### src/rtl/sprite_fetch_sched_pkg.sv
// Shared definitions for the sprite fetch scheduler: FSM state encoding,
// default geometry and the sprite index width helper.
package sprite_fetch_sched_pkg;

  typedef enum logic [1:0] {
    ST_IDLE  = 2'd0,
    ST_ISSUE = 2'd1,
    ST_DRAIN = 2'd2,
    ST_DONE  = 2'd3
  } state_t;

  localparam int DEF_NUM_SPRITES   = 5;
  localparam int SPRITE_ADDR_WIDTH = 9;
  localparam int DEF_RD_LATENCY    = 2;

  // A single sprite still needs a 1-bit index so vectors never collapse to zero width.
  function automatic int idx_width(input int n);
    return (n > 1) ? $clog2(n) : 1;
  endfunction

endpackage

### src/rtl/sprite_prio_pick.sv
// Combinational picker: first set bit of i_pending searching upward from i_base,
// wrapping modulo NUM_SPRITES. No state, no latency.
module sprite_prio_pick #(
  parameter int NUM_SPRITES = 5,
  parameter int IDX_W       = 3
) (
  input  logic [NUM_SPRITES-1:0] i_pending,
  input  logic [IDX_W-1:0]       i_base,
  output logic                   o_found,
  output logic [IDX_W-1:0]       o_index
);

  int               w_j;
  logic [IDX_W-1:0] w_jx;

  always_comb begin
    o_found = 1'b0;
    o_index = '0;
    w_j     = 0;
    w_jx    = '0;
    for (int i = 0; i < NUM_SPRITES; i++) begin
      w_j = int'(i_base) + i;
      if (w_j >= NUM_SPRITES) begin
        w_j = w_j - NUM_SPRITES;
      end
      w_jx = IDX_W'(w_j);
      if (!o_found && i_pending[w_jx]) begin
        o_found = 1'b1;
        o_index = w_jx;
      end
    end
  end

endmodule

### src/rtl/sprite_fetch_sched.sv
// Per-scanline sprite RAM read scheduler; one grant per requester, load_en RD_LATENCY after address.
// Stalls issuing while loading_loc is high; SPRITE_FETCH_RR_EN selects rotating priority.
module sprite_fetch_sched
  import sprite_fetch_sched_pkg::*;
#(
  parameter int NUM_SPRITES = DEF_NUM_SPRITES,
  parameter int ADDR_WIDTH  = SPRITE_ADDR_WIDTH,
  parameter int RD_LATENCY  = DEF_RD_LATENCY
) (
  input  logic                              px_clk,
  input  logic                              px_rst,
  input  logic                              linebegin,
  input  logic                              loading_loc,
  input  logic [NUM_SPRITES-1:0]            req,
  input  logic [NUM_SPRITES*ADDR_WIDTH-1:0] mem_addr_in,
  output logic [ADDR_WIDTH-1:0]             mem_addr_out,
  output logic [NUM_SPRITES-1:0]            load_en,
  output logic                              fetch_done,
  output logic                              busy,
  output logic                              overrun,
  input  logic                              overrun_clr
);

  localparam int IDX_W = idx_width(NUM_SPRITES);

  state_t                  r_state;
  logic [NUM_SPRITES-1:0]  r_pending;
  logic [ADDR_WIDTH-1:0]   r_addr;
  logic                    r_fetch_done;
  logic                    r_overrun;
  logic [NUM_SPRITES-1:0]  r_load_en;
  logic [RD_LATENCY-1:0]   r_pipe_vld;
  logic [IDX_W-1:0]        r_pipe_idx [RD_LATENCY];

  logic                    w_start;
  logic [NUM_SPRITES-1:0]  w_cand;
  logic                    w_can_issue;
  logic                    w_found;
  logic [IDX_W-1:0]        w_idx;
  logic [IDX_W-1:0]        w_base;
  logic                    w_issue;
  logic [NUM_SPRITES-1:0]  w_grant;
  logic [NUM_SPRITES-1:0]  w_pend_next;
  logic [ADDR_WIDTH-1:0]   w_addr_sel;
  logic [NUM_SPRITES-1:0]  w_le_next;
  logic                    w_pipe_empty;

  // The first grant happens on the linebegin edge itself, so address 0 shows in N+1.
  assign w_start     = linebegin && (r_state == ST_IDLE);
  assign w_cand      = w_start ? req : r_pending;
  assign w_can_issue = (w_start || (r_state == ST_ISSUE)) && !loading_loc;
  assign w_issue     = w_can_issue && w_found;
  assign w_pend_next = w_issue ? (w_cand & ~w_grant) : w_cand;
  assign w_pipe_empty = (r_pipe_vld == '0);

  sprite_prio_pick #(
    .NUM_SPRITES (NUM_SPRITES),
    .IDX_W       (IDX_W)
  ) u_pick (
    .i_pending (w_cand),
    .i_base    (w_base),
    .o_found   (w_found),
    .o_index   (w_idx)
  );

  always_comb begin
    w_grant    = '0;
    w_grant[w_idx] = 1'b1;
    w_addr_sel = '0;
    for (int i = 0; i < NUM_SPRITES; i++) begin
      if (w_idx == IDX_W'(i)) begin
        w_addr_sel = mem_addr_in[i*ADDR_WIDTH +: ADDR_WIDTH];
      end
    end
    w_le_next = '0;
    if (r_pipe_vld[RD_LATENCY-1]) begin
      w_le_next[r_pipe_idx[RD_LATENCY-1]] = 1'b1;
    end
  end

  always_ff @(posedge px_clk or posedge px_rst) begin
    if (px_rst) begin
      r_state      <= ST_IDLE;
      r_pending    <= '0;
      r_addr       <= '0;
      r_fetch_done <= 1'b0;
      r_overrun    <= 1'b0;
    end else begin
      r_fetch_done <= 1'b0;
      if (w_issue) begin
        r_addr <= w_addr_sel;
      end
      if (overrun_clr) begin
        r_overrun <= 1'b0;
      end else if (linebegin && (r_state != ST_IDLE)) begin
        r_overrun <= 1'b1;
      end
      case (r_state)
        ST_IDLE: begin
          if (linebegin) begin
            r_pending <= w_pend_next;
            if (req == '0) begin
              r_state      <= ST_DONE;
              r_fetch_done <= 1'b1;
            end else if (w_pend_next == '0) begin
              r_state <= ST_DRAIN;
            end else begin
              r_state <= ST_ISSUE;
            end
          end
        end
        ST_ISSUE: begin
          r_pending <= w_pend_next;
          if (w_pend_next == '0) begin
            r_state <= ST_DRAIN;
          end
        end
        ST_DRAIN: begin
          if (w_pipe_empty) begin
            r_state      <= ST_DONE;
            r_fetch_done <= 1'b1;
          end
        end
        default: begin
          r_state <= ST_IDLE;
        end
      endcase
    end
  end

  // Read-return pipe: stage 0 lines up with the address cycle, load_en is one register past the end.
  always_ff @(posedge px_clk or posedge px_rst) begin
    if (px_rst) begin
      r_pipe_vld <= '0;
      r_load_en  <= '0;
      for (int i = 0; i < RD_LATENCY; i++) begin
        r_pipe_idx[i] <= '0;
      end
    end else begin
      r_pipe_vld[0] <= w_issue;
      r_pipe_idx[0] <= w_idx;
      for (int i = 1; i < RD_LATENCY; i++) begin
        r_pipe_vld[i] <= r_pipe_vld[i-1];
        r_pipe_idx[i] <= r_pipe_idx[i-1];
      end
      r_load_en <= w_le_next;
    end
  end

`ifdef SPRITE_FETCH_RR_EN
  logic [IDX_W-1:0] r_base;
  logic [IDX_W-1:0] r_first;
  logic             r_first_vld;

  assign w_base = r_base;

  always_ff @(posedge px_clk or posedge px_rst) begin
    if (px_rst) begin
      r_base      <= '0;
      r_first     <= '0;
      r_first_vld <= 1'b0;
    end else begin
      if (w_issue && (w_start || !r_first_vld)) begin
        r_first     <= w_idx;
        r_first_vld <= 1'b1;
      end else if (w_start) begin
        r_first_vld <= 1'b0;
      end
      // An empty line grants nothing and leaves the rotation where it was.
      if ((r_state == ST_DONE) && r_first_vld) begin
        r_base <= (r_first == IDX_W'(NUM_SPRITES - 1)) ? '0 : r_first + 1'b1;
      end
    end
  end
`else
  assign w_base = '0;
`endif

  assign mem_addr_out = r_addr;
  assign load_en      = r_load_en;
  assign fetch_done   = r_fetch_done;
  assign busy         = (r_state != ST_IDLE);
  assign overrun      = r_overrun;

endmodule

### config.mk
export PLATFORM = asap7
export DESIGN_NAME = sprite_fetch_sched
export DESIGN_NICKNAME = d
export VERILOG_FILES = /design/src/rtl/sprite_fetch_sched_pkg.sv /design/src/rtl/sprite_prio_pick.sv /design/src/rtl/sprite_fetch_sched.sv
export SDC_FILE = /design/constraint.sdc
export NUM_CORES = 1
export LEC_CHECK = 0
export BUFFER_PORTS_ARGS = -buffer_cell BUFx3_ASAP7_75t_R
export CAP_MARGIN = 20
export CORE_UTILIZATION = 40
export CORNER = TC
export DETAILED_ROUTE_END_ITERATION = 10
export PLACE_DENSITY_LB_ADDON = 0.12
export RECOVER_POWER = 100
export SLEW_MARGIN = 20
export SYNTH_ARGS = -nofsm -noshare
export SYNTH_HDL_FRONTEND = slang
export SYNTH_SLANG_ARGS = --single-unit
### constraint.sdc
# times in ps, capacitances in fF
create_clock -name px_clk -period 650 [get_ports px_clk]
set_input_delay 97.5 -clock px_clk [delete_from_list [all_inputs] [get_ports px_clk]]
set_output_delay 97.5 -clock px_clk [all_outputs]
set_load 5 [all_outputs]
==> reports/qor.yml, run 1 <==
numCtsBuffers: 5
clock-root-buffer: "BUFx2"
final_common_cell: "BUFx3"
clkTransAtPathRegs_ps: 32
detail_route.first_pass.iterations: 2
fill_cells: 378
syn_inst: 182
ctsHoldBuffers: 0
num_rows: 29
maxSlewViolCount: 0
detail-route-antenna-nets: 0
finalSetupViolations: 0
wl_per_cell_microns: 1.65
hpwl_microns: 449
instances_no_fill: 342
power_density_mw_per_mm2: 9490
grt_pass1_vias: 2158
rsz0062_at_grt: "no"
postLayoutCellArea_sq_um: 34.9
synth_seq_cells: 31
endpoint_kind: "register"
combPwrFrac: 0.574
post-route-drc-count: 0
critPathLaunchType: "register"
syn_to_final_growth_pct: 35.0
drt_iter0_markers: 115
final_cell_mix: "BUFx3, INVx1, DFFASRHQNx1, TIEHIx1, BUFx2"
p_clk_frac: 0.120
worstHoldStart: "r_pipe_idx[5]$_DFF_PP0_"
rr_endpoint: "mem_addr_out[0]$_DFFE_PP0P_"
path_cells: "NAND3x1 -> AO21x1 -> OR5x1 -> NAND2x1 -> INVx1 -> OA22x2"
min_period_ps: 441
clk_latency_ps: 51
totalWireLength_microns: 563
place_area_sq_um: 34.5
skew_ps: 5.14
dp.cells: 334
hold_class: "register to register"
overflow: 0
rrSetupSlack_ps: 209
die_x_microns: 10.0
power_frac_seq: 0.306
seq_area_frac_synth: 0.455
cp.arrival_ps: 475
worstRegToRegCells: 6
internal-power_uw: 190
yosysUniqueCellTypes: 28
htreeDepth: 2
p_sw_uw: 141
die_y_microns: 10.0
cp.required_ps: 685
yosysWarningCount: 1
cts.path.max_buffers: 2
grt_pass1_wl_microns: 923
track_usage: 0.0719
worstSetupPathType: "register to register"
drive_above_1_share: 0.359
critical-path-max-stage-delay_ps: 105
io_buffers: 71
cts_tree: "built"
slew_headroom: 0.659
syn_avg_cell_area_sq_um: 0.142
dieArea_sq_um: 101
max_cap_viol_count: 0
fmax_mhz: 2270
fin_tns_setup_ps: 0
post-route-util: 0.558
cts_setup_buffers: 0
crit_slowest_cell: "DFFASRHQNx1"
pin_count: 72
grt_max_degree: 18
routed-via-count: 2095
nNetsFinal: 338
hold_end: "r_pipe_idx[2]$_DFF_PP0_"
hold_viol: 0
leakagePower_nw: 22.7
reg2reg_from: "r_state[1]$_DFFE_PP0P_"
status: "finished clean"
cp_max_fo: 17
fin_crit_sh: 0.678
tightestPinTransition_ps: 109
via_per_inst: 6.13
cts_resized: 0
hold_depth: 1
cts.sink_count: 31
initial_core_util: 0.413
diodes: 0
p_sw_frac: 0.425
gp_congestion: 0.515
core_sq_um: 62.6
netlist_area_sq_um: 25.9
ir_drop_mv: 1.82
finalPower_uw: 331
critPathLaunch: "r_state[1]$_DFFE_PP0P_"
[flip-flops by register name, summed over array words and instances, names as in the netlist]
signal,flops
r_pipe_idx,6
mem_addr_out,9
load_en,5
fetch_done,1
overrun,1
r_state,2
r_pending,5
r_pipe_vld,2
[power groups by stage]
stage | logic, mW | clock network, mW | registers, mW
3_5_place_dp | 0.197 | 0 | 0.103
5_1_grt | 0.201 | 0.0420 | 0.103
4_1_cts | 0.197 | 0.0405 | 0.101
3_3_place_gp | 0.196 | 0 | 0.103
2_1_floorplan | 0.167 | 0 | 0.0972
6_report | 0.190 | 0.0397 | 0.101
[critical path, delay by kind of cell (launching register included)]
family	cells	cell delay [ps]
buf+inv	1	56
compound gates	2	109
simple gates	3	150
flops	1	105
[how the worst max path moves through the flow]
stage | slack (ps) | end
global route | 191 | mem_addr_out[0]$_DFFE_PP0P_
finish | 209 | mem_addr_out[0]$_DFFE_PP0P_
CTS | 231 | mem_addr_out[1]$_DFFE_PP0P_
detailed placement | 229 | mem_addr_out[1]$_DFFE_PP0P_
floorplan | 308 | mem_addr_out[0]$_DFFE_PP0P_
global placement | 232 | mem_addr_out[0]$_DFFE_PP0P_
[logic make-up after synthesis]
family	Yosys count	share of synthesized area
compound gates	62	0.293
buf+inv	46	0.0959
other cells	1	0.00169
flops	31	0.455
simple gates	42	0.155
[per-stage QoR]
| step | worst slack (ps) | hold WS (ps) |
|---|---|---|
| floorplan | 308 | 46.6 |
| global placement | 232 | 47.0 |
| detailed placement | 229 | 47.4 |
| CTS | 231 | 45.9 |
| global route | 191 | 46.0 |
| finish | 209 | 45.1 |
[metal layers]
metal	share of wire	vias to the layer above	wire, microns	global-route usage
M1	-	819	-	-
M2	0.34	1095	191	0.139
M3	0.46	131	260	0.139
M4	0.12	50	68	0.0412
M5	0.075	0	42	0.0345
M6	0	0	0	0
M7	0	-	0	0
[synthesized netlist by cell type]
cell type	instances	share of area
BUFx3	3	0.010
OR4x1	1	0.0039
NAND2x1	4	0.014
OA21x2	4	0.016
AO221x1	9	0.051
AND2x2	4	0.014
BUFx2	4	0.011
TIEHIx1	1	0.0017
AND5x1	1	0.0045
NAND3x1	2	0.012
BUFx4f	1	0.0045
OA211x2	2	0.0090
OR5x1	2	0.0090
BUFx6f	1	0.0056
AO21x2	1	0.0039
INVx1	36	0.061
AOI21x1	4	0.018
DFFASRHQNx1	31	0.45
AO21x1	13	0.044
AO22x1	18	0.091
INVx4	1	0.0034
OR2x2	1	0.0034
OA22x2	9	0.051
AND3x1	8	0.027
OAI21x1	2	0.0090
NOR2x1	5	0.017
OR3x1	8	0.027
AND4x1	6	0.024
[final cells by class]
cell class                      instances  area, sq um  area share
Sequential cell                        31         11.8       0.337
Multi-Input combinational cell        104         11.6       0.332
Timing Repair Buffer                   73         6.09       0.175
Tap cell                               58         1.69      0.0485
Inverter                               37         1.62      0.0464
Tie cell                               31         1.36      0.0388
Clock buffer                            7        0.744      0.0213
Clock inverter                          1       0.0729     0.00209
No activity file was read; power rests on OpenSTA's default activity.
==> inputs of run 2 (changes only) <==
--- a/config.mk
+++ b/config.mk
@@ -5,6 +5,7 @@
 export SDC_FILE = /design/constraint.sdc
 export NUM_CORES = 1
 export LEC_CHECK = 0
+export ABC_AREA = 1
 export BUFFER_PORTS_ARGS = -buffer_cell BUFx3_ASAP7_75t_R
 export CAP_MARGIN = 20
 export CORE_UTILIZATION = 40
==> constraint.sdc (replaced) <==
# times in ps, capacitances in fF
create_clock -name px_clk -period 370 [get_ports px_clk]
set_input_delay 55.5 -clock px_clk [delete_from_list [all_inputs] [get_ports px_clk]]
set_output_delay 55.5 -clock px_clk [all_outputs]
set_load 5 [all_outputs]
==> run 2 against run 1 <==
Effect of this change:
- area after synthesis grew 15%
- cell count grew 14%
- die area grew 12%
- total power grew 110%
- register-to-register slack lost 190 ps
- hold slack lost 40 ps
- synthesized cell count grew 21%
- clock skew shrank 0.19 ps
==> reports/qor.yml, run 2 <==
track_usage: 0.0669  # -0.00501
numCtsBuffers: 5  # unchanged
power_density_mw_per_mm2: 18000  # +89%
path_cells: "NAND2x2 -> OAI21x1 -> OAI21x1 -> NAND2x2 -> NOR2x2 -> NAND2x2 -> INVx3 -> AOI211x1 -> BUFx3 -> NAND2x1 -> AOI21x1"
combPwrFrac: 0.637  # +0.063
dp.cells: 382  # +14%
clkTransAtPathRegs_ps: 30  # -2 ps
grt_pass1_wl_microns: 955  # +3.5%
internal-power_uw: 370  # +94%
hpwl_microns: 464  # +3.4%
synth_ff_type: "DFFASRHQNx1"
fin_tns_setup_ps: 0  # unchanged
yosysTopAreaCellShare: 0.395  # -0.0595
async_reset_ff_frac: 1.00  # unchanged
overflow: 0  # unchanged
syn_avg_cell_area_sq_um: 0.135  # -5.2%
synth.area.top_cells: "DFFASRHQNx1, INVx1, OAI21x1, AND2x4, NOR2x1"
crit_slowest_cell: "DFFASRHQNx1"
leakagePower_nw: 27.0  # +19%
fmax_mhz: 2840  # +25%
p_clk_frac: 0.101  # -0.019
pin_count: 72  # unchanged
seq_area_frac_synth: 0.395  # -0.0595
wl_per_cell_microns: 1.49  # -9.2%
ir_drop_mv: 3.20  # +76%
cts_setup_buffers: 0  # unchanged
ctsHoldBuffers: 0  # unchanged
tightestPinTransition_ps: 146  # +36.5 ps
power_frac_seq: 0.262  # -0.044
yosys-top-cells-count: "INVx1, DFFASRHQNx1, NOR2x1, OAI21x1, AND2x2"
endpoint_kind: "register"
post-route-drc-count: 0  # unchanged
grt_max_degree: 32  # +14
synth_area_leader_cell: "DFFASRHQNx1"
synth_seq_cells: 31  # unchanged
cts.sink_count: 31  # unchanged
maxSlewViolCount: 0  # unchanged
critPathLaunchType: "register"
detail-route-antenna-nets: 0  # unchanged
cts.path.max_buffers: 2  # unchanged
io_buffers: 71  # unchanged
yosysUniqueCellTypes: 27  # -3.6%
totalWireLength_microns: 583  # +3.6%
die_y_microns: 10.6  # +5.8%
status: "finished clean"
min_period_ps: 352  # -88.9 ps
yosysMostFrequentCell: "INVx1"
netlist_area_sq_um: 29.7  # +15%
die_x_microns: 10.6  # +5.8%
htreeDepth: 2  # unchanged
fill_cells: 448  # +19%
cts_resized: 0  # unchanged
largest_reg_flops: 9  # unchanged
post-route-util: 0.540  # -0.0181
p_sw_uw: 327  # +130%
slew_headroom: 0.545  # -0.114
hold_class: "input pin to register"
clk_latency_ps: 51  # about the same
hold_viol: 0  # unchanged
critical-path-max-stage-delay_ps: 90  # -15 ps
cp.arrival_ps: 385  # -91 ps
drt_iter0_markers: 12  # -90%
routed-via-count: 2153  # +2.8%
detail_route.first_pass.iterations: 2  # unchanged
drive_above_1_share: 0.366  # +0.00670
syn_to_final_growth_pct: 30.4
final_cell_mix: "BUFx3, INVx1, DFFASRHQNx1, TIEHIx1, BUFx2"
instances_no_fill: 390  # +14%
skew_ps: 4.95  # -0.194 ps
num_rows: 31  # +6.9%
cts_tree: "built"
max_cap_viol_count: 0  # unchanged
grt_pass1_vias: 2265  # +5.0%
nNetsFinal: 382  # +13%
via_per_inst: 5.52  # -9.9%
syn_inst: 221  # +21%
diodes: 0  # unchanged
cp_max_fo: 11  # -6
dieArea_sq_um: 113  # +12%
final_common_cell: "BUFx3"
crit_top_cell: "NAND2x2"
yosysWarningCount: 1  # unchanged
rsz0062_at_grt: "no"
initial_core_util: 0.414  # +0.000782
p_sw_frac: 0.470  # +0.0444
clock-root-buffer: "BUFx2"
finalSetupViolations: 0  # unchanged
worstSetupPathType: "register to register"
gp_congestion: 0.515  # about the same
cp.required_ps: 403  # -282 ps
fin_crit_sh: 0.951  # +0.273
core_sq_um: 71.9  # +15%
==> run 2: path summary, 6_finish.rpt <==
| path | from | endpoint | slack (ps) | depth (start not counted) |
|---|---|---|---|---|
| setup reg to reg | r_state[0]$_DFFE_PP0P_ | mem_addr_out[8]$_DFFE_PP0P_ | 18 | 11 |
| min in group asynchronous | px_rst | mem_addr_out[8]$_DFFE_PP0P_ | 45 | 3 |
| hold / removal | overrun_clr | overrun$_DFFE_PP0P_ | 5 | 2 |
| hold reg to reg | r_pipe_idx[3]$_DFF_PP0_ | r_pipe_idx[0]$_DFF_PP0_ | 44 | 1 |
| setup / recovery | r_state[0]$_DFFE_PP0P_ | mem_addr_out[8]$_DFFE_PP0P_ | 18 | 11 |
| max in group asynchronous | px_rst | r_pipe_vld[0]$_DFF_PP0_ | 288 | 3 |
==> run 2: through the flow <==
step	hold slack, ps	setup WS [ps]	cell area, sq um	total power [mW]
2_1_floorplan	46.6	54.5	31.1	0.584
3_3_place_gp	47.2	27.8	38.3	0.641
3_5_place_dp	47.2	21.9	38.3	0.644
4_1_cts	4.12	18.9	39.1	0.713
5_1_grt	2.03	3.60	38.8	0.727
6_report	5.42	18.2	38.8	0.697
==> run 2: cells by family (layout without fill, tap and decap cells) <==
| logic type | Yosys count | in the layout | synth area share |
|---|---|---|---|
| AO/OA/AOI/OAI | 46 | 46 | 0.183 |
| buffers and inverters | 52 | 129 | 0.109 |
| flip-flops | 31 | 31 | 0.395 |
| other | 1 | 31 | 0.00147 |
| AND/OR/NAND/NOR | 91 | 91 | 0.311 |
==> run 2: area by class of cell <==
type                       count  area, sq um  share of cell area
multi-input combinational    137         14.7               0.379
sequential                    31         11.8               0.303
timing repair buffer          76         6.36               0.164
inverter                      45         2.00              0.0515
tap                           62         1.81              0.0466
tie                           31         1.36              0.0350
clock buffer                   7        0.744              0.0192
clock inverter                 1       0.0729             0.00188
==> run 2: per-layer routing <==
metal	up-vias	track usage	routed length [microns]
M4	51	0.0287	48
M3	112	0.129	267
M2	1105	0.131	212
M1	885	-	-
M7	-	0	0
M6	0	0	0
M5	0	0.0411	55
==> run 2: critical path: cells and delay by family, from the launching register on <==
kind | cells | cell delay [ps]
AOI/OAI and AO/OA | 4 | 80
buffers and inverters | 2 | 48
DFF | 1 | 90
and+or+nand+nor | 5 | 109
==> run 2: power groups by stage <==
stage	Combinational, mW	Clock [mW]	Sequential (mW)
after floorplan	0.405	0	0.178
after global placement	0.456	0	0.185
after detailed placement	0.458	0	0.186
after CTS	0.458	0.0715	0.183
after global routing	0.468	0.0746	0.185
final	0.444	0.0704	0.182
